`src/rtl/bin_clause_mover.sv`:
```
// Moves one bin of clauses between the global clause RAM and the SAT clause array.
// LOAD streams RAM -> array, UPDATE streams array -> RAM, one clause per cycle.
module bin_clause_mover #(
  parameter int NUM_CLAUSES_A_BIN  = 8,
  parameter int NUM_VARS_A_BIN     = 8,
  parameter int WIDTH_CLAUSES      = NUM_VARS_A_BIN * 2,
  parameter int WIDTH_BIN_ID       = 10,
  parameter int ADDR_WIDTH_CLAUSES = 9,
  parameter int RD_LAT             = 1
) (
  input  logic                                       clk,
  input  logic                                       rst,
  input  logic                                       start_i,
  input  logic                                       mode_i,
  input  logic [WIDTH_BIN_ID-1:0]                    bin_id_i,
  output logic                                       busy_o,
  output logic                                       done_o,
  output logic [$clog2(NUM_CLAUSES_A_BIN+1)-1:0]     nonempty_cnt_o,
  output logic                                       ram_re_o,
  output logic                                       ram_we_o,
  output logic [ADDR_WIDTH_CLAUSES-1:0]              ram_addr_o,
  output logic [WIDTH_CLAUSES-1:0]                   ram_din_o,
  input  logic [WIDTH_CLAUSES-1:0]                   ram_dout_i,
  output logic [NUM_CLAUSES_A_BIN-1:0]               wr_carray_o,
  output logic [WIDTH_CLAUSES-1:0]                   clause_o,
  output logic [NUM_CLAUSES_A_BIN-1:0]               rd_carray_o,
  input  logic [WIDTH_CLAUSES-1:0]                   clause_i
);

  localparam int N  = NUM_CLAUSES_A_BIN;
  localparam int IW = $clog2(N);
  localparam int CW = $clog2(N + 1);
  localparam int AW = ADDR_WIDTH_CLAUSES;
  localparam logic [AW-1:0] N_AW = AW'(NUM_CLAUSES_A_BIN);

  typedef enum logic [1:0] {IDLE, ISSUE, DRAIN, DONE} state_e;

  state_e                    state_q, state_d;
  logic                      mode_q, mode_d;
  logic [AW-1:0]             base_q, base_d;
  logic [IW-1:0]             iss_q, iss_d;
  logic [CW-1:0]             cnt_q, cnt_d;
  logic [RD_LAT-1:0]         vld_q, vld_d;
  logic [RD_LAT-1:0][IW-1:0] idx_q, idx_d;

  logic                      issue;
  logic                      ret_vld;
  logic [IW-1:0]             ret_idx;
  logic [WIDTH_CLAUSES-1:0]  ret_data;

  assign issue = (state_q == ISSUE);

  // UPDATE returns after one cycle, so it taps stage 0; LOAD taps the last stage.
  assign ret_vld  = mode_q ? vld_q[0] : vld_q[RD_LAT-1];
  assign ret_idx  = mode_q ? idx_q[0] : idx_q[RD_LAT-1];
  assign ret_data = mode_q ? clause_i : ram_dout_i;

  always_ff @(posedge clk or negedge rst) begin
    if (!rst) begin
      state_q <= IDLE;
    end else begin
      state_q <= state_d;
    end
  end

  always_comb begin
    vld_d[0] = issue;
    idx_d[0] = iss_q;
    for (int unsigned s = 1; s < RD_LAT; s++) begin
      vld_d[s] = vld_q[s-1] & ~mode_q;
      idx_d[s] = idx_q[s-1];
    end
  end

  always_comb begin
    state_d = state_q;
    case (state_q)
      IDLE:    if (start_i) state_d = ISSUE;
      ISSUE:   if (iss_q == IW'(N - 1)) state_d = DRAIN;
      DRAIN:   if (vld_d == '0) state_d = DONE;
      DONE:    state_d = IDLE;
      default: state_d = IDLE;
    endcase
  end

  always_comb begin
    mode_d = mode_q;
    base_d = base_q;
    iss_d  = iss_q;
    cnt_d  = cnt_q;
    if (state_q == IDLE && start_i) begin
      mode_d = mode_i;
      base_d = AW'(bin_id_i) * N_AW;
      iss_d  = '0;
      cnt_d  = '0;
    end
    if (issue) iss_d = iss_q + IW'(1);
    if (ret_vld && ret_data != '0) cnt_d = cnt_q + CW'(1);
  end

  always_ff @(posedge clk or negedge rst) begin
    if (!rst) begin
      mode_q <= 1'b0;
      base_q <= '0;
      iss_q  <= '0;
      cnt_q  <= '0;
      vld_q  <= '0;
      idx_q  <= '0;
    end else begin
      mode_q <= mode_d;
      base_q <= base_d;
      iss_q  <= iss_d;
      cnt_q  <= cnt_d;
      vld_q  <= vld_d;
      idx_q  <= idx_d;
    end
  end

  always_comb begin
    busy_o         = (state_q != IDLE);
    done_o         = (state_q == DONE);
    nonempty_cnt_o = cnt_q;
    ram_re_o       = issue & ~mode_q;
    ram_we_o       = 1'b0;
    ram_addr_o     = '0;
    ram_din_o      = '0;
    wr_carray_o    = '0;
    clause_o       = '0;
    rd_carray_o    = '0;
    if (issue) begin
      if (mode_q) rd_carray_o[iss_q] = 1'b1;
      else        ram_addr_o = base_q + AW'(iss_q);
    end
    if (ret_vld) begin
      if (mode_q) begin
        ram_we_o   = 1'b1;
        ram_addr_o = base_q + AW'(ret_idx);
        ram_din_o  = clause_i;
      end else begin
        wr_carray_o[ret_idx] = 1'b1;
        clause_o             = ram_dout_i;
      end
    end
  end

endmodule

```
`config.mk`:
```
export PLATFORM = asap7
export DESIGN_NAME = bin_clause_mover
export DESIGN_NICKNAME = d
export VERILOG_FILES = /design/src/rtl/bin_clause_mover.sv
export SDC_FILE = /design/constraint.sdc
export NUM_CORES = 1
export LEC_CHECK = 0
export BUFFER_PORTS_ARGS = -buffer_cell BUFx3_ASAP7_75t_R
export CAP_MARGIN = 0
export CORE_MARGIN = 1.5
export CORE_UTILIZATION = 47
export CORNER = BC
export DETAILED_ROUTE_END_ITERATION = 10
export GPL_TIMING_DRIVEN = 0
export PLACE_DENSITY = 0.95
export SYNTH_ARGS = -nofsm -noshare
export SYNTH_HDL_FRONTEND = slang
export SYNTH_SLANG_ARGS = --single-unit
```
`constraint.sdc`:
```
# times in ps, capacitances in fF
create_clock -name clk -period 258 [get_ports clk]
set_input_delay 25.8 -clock clk [delete_from_list [all_inputs] [get_ports clk]]
set_output_delay 25.8 -clock clk [all_outputs]
set_load 0.5 [all_outputs]
```
-- Word level (Yosys, flattened, before mapping)
Index checks and enable logic that the tools add are counted.
- flip-flop bits (word level): 20
- input port bits: 46
- output and inout bits: 65
- logic and storage cells: 59
- add/subtract/negate cells: 4
- order comparisons: 4
- equality and inequality tests: 6
- muxes and demuxes: 26
- bitwise operators: 2
- reductions and logical operators: 10
- operator list (kind ; number):
    $mux W16 ; 5
    $mux W9 ; 4
    $mux W8 ; 4
    $add A9 B3 Y9 ; 2
    $reduce_bool A16 Y1 ; 1
    $lt A3 B4 Y1 const B ; 2
    $mux W4 ; 2
    $pmux W2 S4 ; 1
    $demux W1 S3 ; 2
    $ge A3 B1 Y1 const B ; 2
    $mux W3 ; 2
    $reduce_bool A2 Y1 ; 3
    $add A4 B1 Y4 const B ; 1
    $eq A2 B2 Y1 const B ; 2
    $logic_and A1 B1 Y1 ; 4
    $mux W1 ; 4
    $mux W2 ; 2
    $add A3 B1 Y3 const B ; 1
    $eq A3 B3 Y1 const B ; 1
    $eq A2 B1 Y1 const B ; 1
    $logic_not A2 Y1 ; 1
    $ne A2 B1 Y1 const B ; 1
    $ne A2 B2 Y1 const B ; 1
    $reduce_and A2 Y1 ; 1
    other kinds (2) ; 2

-- Depth between registers and ports, before layout
Gate-level depths: netlist of the first run.
- depth in word-level cells: 6
- gate-level depth with buffers: 7
- gate-level depth less buffers: 6

-- Worst setup path before layout of the first run
No wires, ideal clock.
- kind: register to output
- start: register state_q[0]
- end: output port ram_addr_o[3]
- arrival time: 154.8 ps
- data required time: 232.2 ps
- setup slack: 77.4 ps
- stages on the path, launching flop included: 8
- path buffers: 1
- cell sequence: DFFASRHQNx1 > INVx2 > NAND2x1 > INVx2 > NAND2x1 > OA21x2 > BUFx4f > NOR2x1
- word-level cells in the longest chain between the ends: 4
- RTL lines (item ; RTL line ; RTL):
    start, declared ; 38 ; state_e state_q, state_d;
    start signal, assigned ; 62 ; state_q <= state_d;
    $eq A2 B1 Y1 * ; 51 ; assign issue = (state_q == ISSUE);
    via issue ; 46 ; logic issue;
    $mux W9 * ; 130 ; if (issue) begin
    $mux W9 ; 135 ; if (mode_q) begin
    $mux W9 * ; 134 ; if (ret_vld) begin
    end, declared ; 21 ; output logic [ADDR_WIDTH_CLAUSES-1:0] ram_addr_o,
Mark *: on every way through the listed nets, which the timed path passes. The rest lies on a longest branch.

-- Worst setup path after layout of the first run
- start: register state_q[0]
- end: output port ram_addr_o[8]
Same word-level chain as after synthesis.

==> flow_metrics.tcl, run 1 <==
set metrics [dict create \
    status "completed" \
    max_stage_delay_ps 56 \
    gr-total-overflow 0 \
    cts_buffers 3 \
    p_clk_frac 0.054 \
    async_flop_share 1.000 \
    cts_sinks 20 \
    insertion_delay_ps 35 \
    cpMaxStageDelayCell "DFFASRHQNx1" \
    yosysTopAreaCell "DFFASRHQNx1" \
    drtPass1Iterations 3 \
    synthMostInstantiatedCell "AND3x1" \
    slew_violations 0 \
    max_clock_freq_mhz 4124 \
    via_count 2258 \
    grtUsageTotal 0.08162 \
    reg2reg_from "state_q[0]" \
    syn-cell-area_um2 21.21 \
    start_util 0.4889 \
    grt_pass1_vias 2060 \
    h-tree-depth 1 \
    crit_fanout 9 \
    clkTransAtPathRegs_ps 26 \
    tightestPinTransition_ps 46.65 \
    p_switching_uw 419.7 \
    layout_min_cycle_time_ps 242.5 \
    grt_max_degree 21 \
    nNetsFinal 362 \
    worst_slack_ps 15.50 \
    crit_path_start "state_q[0]" \
    vdd_drop_max_mv 7.055 \
    syn_inst 176 \
    final_antenna_net_count 0 \
    power_frac_comb 0.707 \
    clock_skew_ps 1.961 \
    path_cells "INVx2 > NAND2x1 > INVx2 > NAND2x1 > OA21x2 > BUFx4f > NOR2x1 > BUFx3" \
    dr.first_iter.drc_count 53 \
    power_uw 1058 \
    regToRegSetupSlack_ps 82 \
    switching_share 0.3969 \
    grt_pass1_wl_mm 1.029 \
    yosysWarnings 1 \
    clock_path_buffers 2 \
    tns_ps 0 \
    cp.arrival_ps 217 \
    synth.area.top_cells "DFFASRHQNx1 (36%), AND3x1 (14%), AND2x2 (8.2%)" \
    final_area_um2 33.77 \
    n_fill_cell 234 \
    io_pins 111 \
    drc 0 \
    setup_viol 0 \
    multi_input_comb_area_um2 11.75 \
    dieHeight_um 9.718 \
    hold_violations 0 \
    cts_tree "done" \
    fin_crit_sh 0.9399 \
    reg2reg_to "idx_d[2]" \
    synth_flop_cell "DFFASRHQNx1" \
    register_area_um2 7.582 \
    num_antenna_cells 0 \
    pre_cts_slack_ps 49.63 \
    p_seq_frac 0.239 \
    crit_path_end_kind "output pin" \
    cts_root_buf "BUFx2" \
    whs_endpoint "state_q[0]" \
    cap_violations 0 \
    place_hpwl_um 556.5 \
    slew_headroom 0.8542 \
    wire_per_inst_um 1.824 \
    ys_ff_latch 20 \
    synth_cell_types 25 \
    powerDensity_nw_per_um2 31320 \
    utilization 0.7782 \
    critPathKind "flip-flop to output pin" \
    dieArea_um2 94.44 \
    ys_top_cells_by_count "AND3x1 (33), AND2x2 (20), DFFASRHQNx1 (20), INVx1 (16), NOR2x1 (13)" \
    worstPathRequired_ps 232 \
    hold_path.class "input pin to flip-flop" \
    core_area_um2 43.39 \
    drive_gt1_frac 0.5333 \
    ys_seq_area_frac 0.3574 \
    internal_power_uw 637.9 \
    die_w_um 9.718 \
    critPathLaunchType "flip-flop" \
    fp-row-count 24 \
    hold_depth 2 \
    hp-start "start_i" \
    areaGrowthSynthToFinish_pct 59.17 \
    p_leak_uw 0.02067 \
    port_buffers 106 \
    routabilityCongestion 0.5415 \
    drt-total-wl_um 662 \
    yosysTopAreaCellShare 0.3574 \
    ctsResizeCount 0 \
    rsz0062_at_grt "no" \
    postPlaceCellArea_um2 32.72 \
    routed_via_density 6.220 \
    worst_r2r_path_depth 7 \
    postSynthAreaPerCell_um2 0.1205 \
]
==> cell usage in the layout (no fill, tap or decap) <==
cell,Yosys,layout
AO21x1,11,11
INVx1,16,16
OA21x2,5,5
NAND2x1,9,9
DFFASRHQNx1,20,20
AND2x2,20,20
AO21x2,3,3
BUFx4f,3,3
TIEHIx1,1,20
NOR2x1,13,13
BUFx3,1,109
AO32x1,3,3
NAND2x2,1,1
OR3x1,2,2
OAI21x1,3,3
INVx3,0,1
OR5x1,5,5
XNOR2x2,1,1
AND4x1,6,6
OAI22x1,1,1
OR4x1,4,4
INVx2,2,2
OR2x2,4,4
BUFx2,8,19
AO22x1,1,1
AND3x1,33,33
==> final cells by class <==
type	instances	share of cell area
Clock buffer	3	0.006477
Clock inverter	1	0.002159
Buffer	12	0.03022
Sequential cell	20	0.2245
Timing Repair Buffer	116	0.2971
Multi-Input combinational cell	125	0.3480
Tap cell	48	0.04145
Inverter	18	0.02418
Tie cell	20	0.02591
==> worst max-delay path, delay by kind of cell (launching register included) <==
kind                   cells  cell delay, ps
AND/OR/NAND/NOR            3              42
flip-flops                 1              56
AO/OA/AOI/OAI              1              18
buffers and inverters      4              62
==> timing repair <==
action	in CTS	in global routing
endpoints found under the hold margin	24	7
setup buffers	0	2
endpoints found under the setup margin	0	6
hold buffers	5	3
==> power groups by stage <==
stage / combinational [µW] / clock [µW] / sequential, µW
2_1_floorplan: 462 / 0 / 252
3_3_place_gp: 730 / 0 / 257
3_5_place_dp: 740 / 0 / 258
4_1_cts: 743 / 57.4 / 254
5_1_grt: 782 / 60.7 / 256
6_report: 748 / 56.8 / 253
==> worst max-delay path by stage <==
stage,end,depth (start not counted)
final,ram_addr_o[8],8
after global routing,ram_addr_o[6],8
after CTS,ram_addr_o[8],8
after detailed placement,ram_addr_o[4],8
after global placement,ram_addr_o[4],8
after floorplan,ram_addr_o[3],7
==> routing by layer <==
metal  vias up  track usage  wire (µm)
M1         859            -          -
M2        1139       0.1691        234
M3         204       0.1615        316
M4          56      0.03227         72
M5           0      0.03384         39
M6           0            0          0
M7           -            0          0
==> logic make-up after synthesis <==
| kind of cell | Yosys count | synth area share |
|---|---|---|
| simple gates | 97 | 0.4165 |
| buf+inv | 30 | 0.08660 |
| compound gates | 27 | 0.1299 |
| flops | 20 | 0.3574 |
| xor+xnor | 1 | 0.007560 |
| other cells | 1 | 0.002062 |
==> sequential cells by signal, indices dropped and copies added (netlist names) <==
signal / cells
mode_q: 1
base_q: 6
nonempty_cnt_o: 4
ret_vld: 1
idx_d: 3
state_q: 2
idx_q: 3
==> metrics by stage <==
| step | cells | hold slack (ps) |
|---|---|---|
| 3_3_place_gp | 349 | 29.56 |
| 4_1_cts | 358 | 0.2846 |
| 5_1_grt | 363 | 2.262 |
| 3_5_place_dp | 349 | 29.34 |
| 6_report | 363 | 3.302 |
| 2_1_floorplan | 195 | 8.897 |
Power figures use the tool's default switching activity.
==> run 2: changes to the inputs <==
Settings changed: ABC_AREA set to 1, CORE_UTILIZATION 47 to 45, HOLD_SLACK_MARGIN set to 10.0, PLACE_DENSITY 0.95 to 0.91.
==> run 2 against run 1 <==
Net effect:
- via count down 4.8%
- critical endpoint is now rd_carray_o[5]
- cell count up 3.3%
- combinational power down 20%
- sequential power down 2%
- cell area up 3.2%
- die area up 7.3%
- count of clock-buffer cells in the layout unchanged
==> flow_metrics.tcl, run 2 <==
set metrics [dict create \
    status "completed" \
    worst_slack_ps 39.95 \
    clock_path_buffers 2 \
    via_count 2149 \
    route.m3.wl_um 275 \
    ys_ff_latch 20 \
    powerDensity_nw_per_um2 25710 \
    synthMostInstantiatedCell "AND3x1" \
    worstPathRequired_ps 232 \
    whs_ps 11.21 \
    cts_root_buf "BUFx2" \
    fp-row-count 25 \
    p_leak_uw 0.02125 \
    dieArea_um2 101.3 \
    setup_viol 0 \
    power_uw 895.6 \
    postSynthAreaPerCell_um2 0.1189 \
    worst_r2r_path_depth 5 \
    drtPass1Iterations 3 \
    final_antenna_net_count 0 \
    gr-total-overflow 0 \
    tns_ps 0 \
    place_hpwl_um 542 \
    ys_top_cells_by_count "AND3x1 (37), NOR2x1 (33), DFFASRHQNx1 (20), INVx1 (18)" \
    dr.first_iter.drc_count 60 \
    grt_pass1_vias 2056 \
    wire_per_inst_um 1.672 \
    tightestPinTransition_ps 64.85 \
    crit_path_start "state_q[1]" \
    vdd_drop_max_mv 4.985 \
    wl_m2_um 234 \
    synth.area.top_cells "DFFASRHQNx1 (34%), AND3x1 (14%), NOR2x1 (13%)" \
    ctsResizeCount 0 \
    syn-cell-area_um2 22.47 \
    dieHeight_um 10.07 \
    slew_violations 0 \
    hold_depth 3 \
    yosysWarnings 1 \
    ys_seq_area_frac 0.3374 \
    regToRegSetupSlack_ps 93 \
    yosysTopAreaCellShare 0.3374 \
    cap_violations 0 \
    synth_flop_cell "DFFASRHQNx1" \
    reg2reg_from "state_q[0]" \
    clock_skew_ps 2.593 \
    port_buffers 106 \
    yosysTopAreaCell "DFFASRHQNx1" \
    insertion_delay_ps 33 \
    grt_pass1_wl_um 959 \
    cts_tree "done" \
    rsz0062_at_grt "no" \
    clkTransAtPathRegs_ps 24 \
    async_flop_share 1.000 \
    hold_violations 0 \
    routed_via_density 5.731 \
    grtUsageTotal 0.07335 \
    drc 0 \
    core_area_um2 47.39 \
    nNetsFinal 373 \
    largest_reg_flops 6 \
    drive_gt1_frac 0.4892 \
    crit_fanout 8 \
    reg2reg_to "base_q[8]" \
    grt_max_degree 21 \
    h-tree-depth 1 \
    drt-total-wl_um 627 \
    cts_buffers 3 \
    cp.arrival_ps 192 \
    regMostFlops "base_q" \
    num_antenna_cells 0 \
    hold_path.class "input pin to flip-flop" \
    hp-start "mode_i" \
    whs_endpoint "mode_q" \
    layout_min_cycle_time_ps 218.1 \
    routabilityCongestion 0.5385 \
    io_pins 111 \
    route.m4.wl_um 90 \
    critPathLaunchType "flip-flop" \
    crit_path_end_kind "output pin" \
    mostFrequentLayoutCells "BUFx3 (107), AND3x1 (37), NOR2x1 (33), DFFASRHQNx1 (20), TIEHIx1 (20)" \
    critPathKind "flip-flop to output pin" \
    max_clock_freq_mhz 4586 \
    die_w_um 10.07 \
    layout_commonest_cell "BUFx3" \
    synth_cell_types 19 \
    slew_headroom 0.7973 \
    fin_crit_sh 0.8452 \
    pre_cts_slack_ps 81.11 \
    areaGrowthSynthToFinish_pct 55.03 \
    syn_inst 189 \
    cts_sinks 20 \
    start_util 0.4742 \
    n_fill_cell 282 \
]
==> run 2: cell types whose count changed in the layout (fill, tap and decap cells not counted), sizes merged, moves of 6 or more <==
cell | before | now
AND4 | 6 | 0
AO21 | 14 | 5
NAND2 | 10 | 20
NOR2 | 13 | 35
OAI21 | 3 | 9
==> run 2: cells by family after synthesis <==
group,share of synthesized area
AND/OR/NAND/NOR,0.4419
buffers and inverters,0.06749
AO/OA/AOI/OAI,0.1298
flip-flops,0.3374
XOR/XNOR,0.02141
other,0.001947
==> run 2: timing repair <==
item                      CTS  global route
setup buffers               0             0
hold buffers                8             0
hold endpoints to repair   26             0
==> run 2: how the worst max path moves through the flow <==
stage | endpoint | slack (ps)
4_1_cts | rd_carray_o[5] | 41
6_report | rd_carray_o[5] | 40
3_3_place_gp | ram_addr_o[6] | 84
5_1_grt | rd_carray_o[5] | 36
3_5_place_dp | rd_carray_o[5] | 81
2_1_floorplan | rd_carray_o[0] | 103
==> run 2: layer usage <==
layer  track usage  vias up  share of wire
M3          0.1437      151           0.44
M4         0.03465       36           0.14
M5         0.02168        0          0.043
M1               -      863              -
M6               0        0              0
M7               0        -              0
M2          0.1568     1099           0.37
==> run 2: worst max-delay path, stage by stage, from the launching register on <==
cell and delay (ps):
DFFASRHQNx1 57, INVx1 19, NOR2x2 18, AND3x1 29, AND3x1 22, BUFx3 13
==> run 2: through the flow <==
step                      cells  utilization  area [µm²]
after detailed placement    364       0.7182       34.03
final                       375       0.7351       34.83
after global placement      364       0.7182       34.03
after CTS                   375       0.7351       34.83
after global routing        375       0.7351       34.83
after floorplan             208            -       23.30
==> run 2: layout make-up <==
type	instances	area [µm²]	share of cell area
clock buffer	3	0.2187	0.006279
timing repair buffer	114	9.856	0.2830
sequential	20	7.582	0.2177
inverter	19	0.8456	0.02428
multi-input combinational	140	13.33	0.3826
tap	50	1.458	0.04186
buffer	9	0.6707	0.01925
tie	20	0.8748	0.02512
==> run 2: power by group <==
part           internal [µW]  leakage [µW]  switching [µW]  total (µW)
combinational            309        0.0188             290         599
clock                   16.0      0.000130            33.4        49.4
sequential               190       0.00231            56.8         247
total                    515        0.0213             380         896
==> run 3: changes to the inputs <==
Settings changed: ABC_AREA 1 to 0, CORE_UTILIZATION 45 to 40, PLACE_DENSITY 0.91 to 0.88.
Clock period 258 ps to 180 ps, I/O delays scaled along.
==> run 3 against run 2 <==
Net effect:
- the run now ends with setup timing unresolved
- combinational power is 100% higher
- non-clock buffer count grew 26
- power increased by 85%
- sequential cell count unchanged
- die area grew 4.3%
- via count rose by 4.9%
- global-route usage is 0.17 points higher
- setup slack lost 57 ps
- first-iteration DRC count down 28%
- wire length rose by 8.5%
- count of clock-buffer cells in the layout unchanged
- cell area up 4.5%
- largest cell class is now buffers
==> flow_metrics.tcl, run 3 (synthesized netlist as in run 1, its figures left out) <==
set metrics [dict create \
    status "finished with violations" \
    violations "setup timing" \
    dieArea_um2 105.7 \
    crit_family "flip-flops" \
    nNetsFinal 383 \
    drtPass1Iterations 2 \
    dr.first_iter.drc_count 43 \
    h-tree-depth 1 \
    rsz0062_at_grt "yes" \
    grt_max_degree 21 \
    regMostFlops "base_q" \
    routed_via_density 5.824 \
    powerDensity_nw_per_um2 45530 \
    layout_commonest_cell "BUFx3" \
    tightestPinTransition_ps 65.36 \
    final_area_um2 36.39 \
    cts_buffers 3 \
    final_antenna_net_count 0 \
    max_stage_delay_ps 49 \
    place_hpwl_um 540.3 \
    tns_ps -289.2 \
    critPathKind "flip-flop to output pin" \
    worst_slack_ps -17.52 \
    cts_tree "done" \
    areaGrowthSynthToFinish_pct 71.55 \
    worst_r2r_path_depth 6 \
    hold_violations 0 \
    start_util 0.4176 \
    path_cells "INVx2 > NAND2x2 > INVx3 > BUFx6f > AND3x4 > AND3x1 > BUFx3" \
    worstPathRequired_ps 162 \
    n_fill_cell 248 \
    utilization 0.7164 \
    p_seq_frac 0.220 \
    largest_reg_flops 6 \
    cp.arrival_ps 180 \
    drt-total-wl_um 680 \
    cts_sinks 20 \
    clkTransAtPathRegs_ps 23 \
    via_count 2254 \
    wire_per_inst_um 1.757 \
    postPlaceCellArea_um2 32.83 \
    power_frac_comb 0.737 \
    fin_crit_sh 1.097 \
    dieHeight_um 10.28 \
    busiest_layer "M2" \
    fp-row-count 26 \
    grt_pass1_wl_mm 1.058 \
    cp.buffers_inverters 4 \
    pre_cts_slack_ps -18.94 \
    p_clk_frac 0.043 \
    slew_violations 0 \
    routabilityCongestion 0.5291 \
    core_area_um2 50.80 \
    num_antenna_cells 0 \
    mostFrequentLayoutCells "BUFx3 (120), AND3x1 (31), BUFx2 (24), DFFASRHQNx1 (20), TIEHIx1 (20)" \
    drc 0 \
    max_clock_freq_mhz 5063 \
    slew_headroom 0.7957 \
    grt_pass1_vias 2134 \
    path_depth 7 \
    hold_path.class "input pin to async pin" \
    switching_share 0.3839 \
    crit_path_end_kind "output pin" \
    insertion_delay_ps 34 \
    drive_gt1_frac 0.5791 \
    layout_min_cycle_time_ps 197.5 \
    crit_fanout 4 \
    io_pins 111 \
    port_buffers 106 \
    power_uw 1657 \
    die_w_um 10.28 \
    p_leak_uw 0.02328 \
    cpMaxStageDelayCell "DFFASRHQNx1" \
    clock_path_buffers 2 \
    cts_root_buf "BUFx2" \
    critPathLaunchType "flip-flop" \
    cap_violations 0 \
    grt.m2_usage 0.1538 \
    vdd_drop_max_mv 9.467 \
    use_m3 0.1534 \
    gr-total-overflow 0 \
    setup_viol 32 \
    m4_usage 0.02009 \
    p_switching_uw 636.2 \
    grtUsageTotal 0.07506 \
    internal_power_uw 1021 \
    clock_skew_ps 2.316 \
]
[run 3: timing repair]
| item | in CTS | in global routing |
|---|---|---|
| cloned | 1 | 1 |
| hold buffers | 17 | 0 |
| endpoints found under the setup margin | 52 | 50 |
| pin swaps | 2 | 5 |
| endpoints found under the hold margin | 28 | 0 |
| setup buffers | 9 | 5 |
| resized for setup | 13 | 14 |
[run 3: stage by stage]
stage                     hold slack, ps  cells
after floorplan                    1.097    195
after global placement             21.77    353
after global routing               11.21    387
final                              10.25    387
after detailed placement           21.06    353
after CTS                          11.33    382
[run 3: worst reg2reg max path: stages, from the launching register on]
cell and delay [ps]:
DFFASRHQNx1 56, INVx2 22, AND2x4 20, BUFx3 13, OAI21x1 14, NAND2x1 21, AO21x2 18
[run 3: power by group through the flow]
stage | clock (µW) | sequential, µW | combinational (µW)
6_report | 70.9 | 364 | 1220
5_1_grt | 75.2 | 372 | 1270
4_1_cts | 71.8 | 359 | 1160
3_5_place_dp | 0 | 369 | 1060
3_3_place_gp | 0 | 367 | 1050
2_1_floorplan | 0 | 361 | 662
[run 3: worst paths after layout]
kind | from | slack (ps) | end
setup / recovery | state_q[0] | -18 | rd_carray_o[3]
hold / removal | rst | 10 | base_q[7]
setup reg to reg | ret_vld | 3 | nonempty_cnt_o[0]
hold reg to reg | base_q[4] | 50 | base_q[4]
max in group asynchronous | rst | 154 | idx_q[1]
min in group clk | bin_id_i[3] | 17 | base_q[6]
[run 3: layout make-up]
class | instances | area [µm²] | share of cell area
Timing Repair Buffer | 139 | 12.09 | 0.3321
Tap cell | 52 | 1.516 | 0.04167
Clock buffer | 3 | 0.2187 | 0.006010
Sequential cell | 20 | 7.582 | 0.2083
Multi-Input combinational cell | 125 | 12.22 | 0.3357
Inverter | 18 | 0.8456 | 0.02324
Buffer | 10 | 1.050 | 0.02885
Tie cell | 20 | 0.8748 | 0.02404
[run 3: metal layers]
layer	up-vias	wire length, µm
M1	900	-
M5	0	53
M6	0	0
M7	-	0
M2	1101	237
M4	64	64
M3	189	324
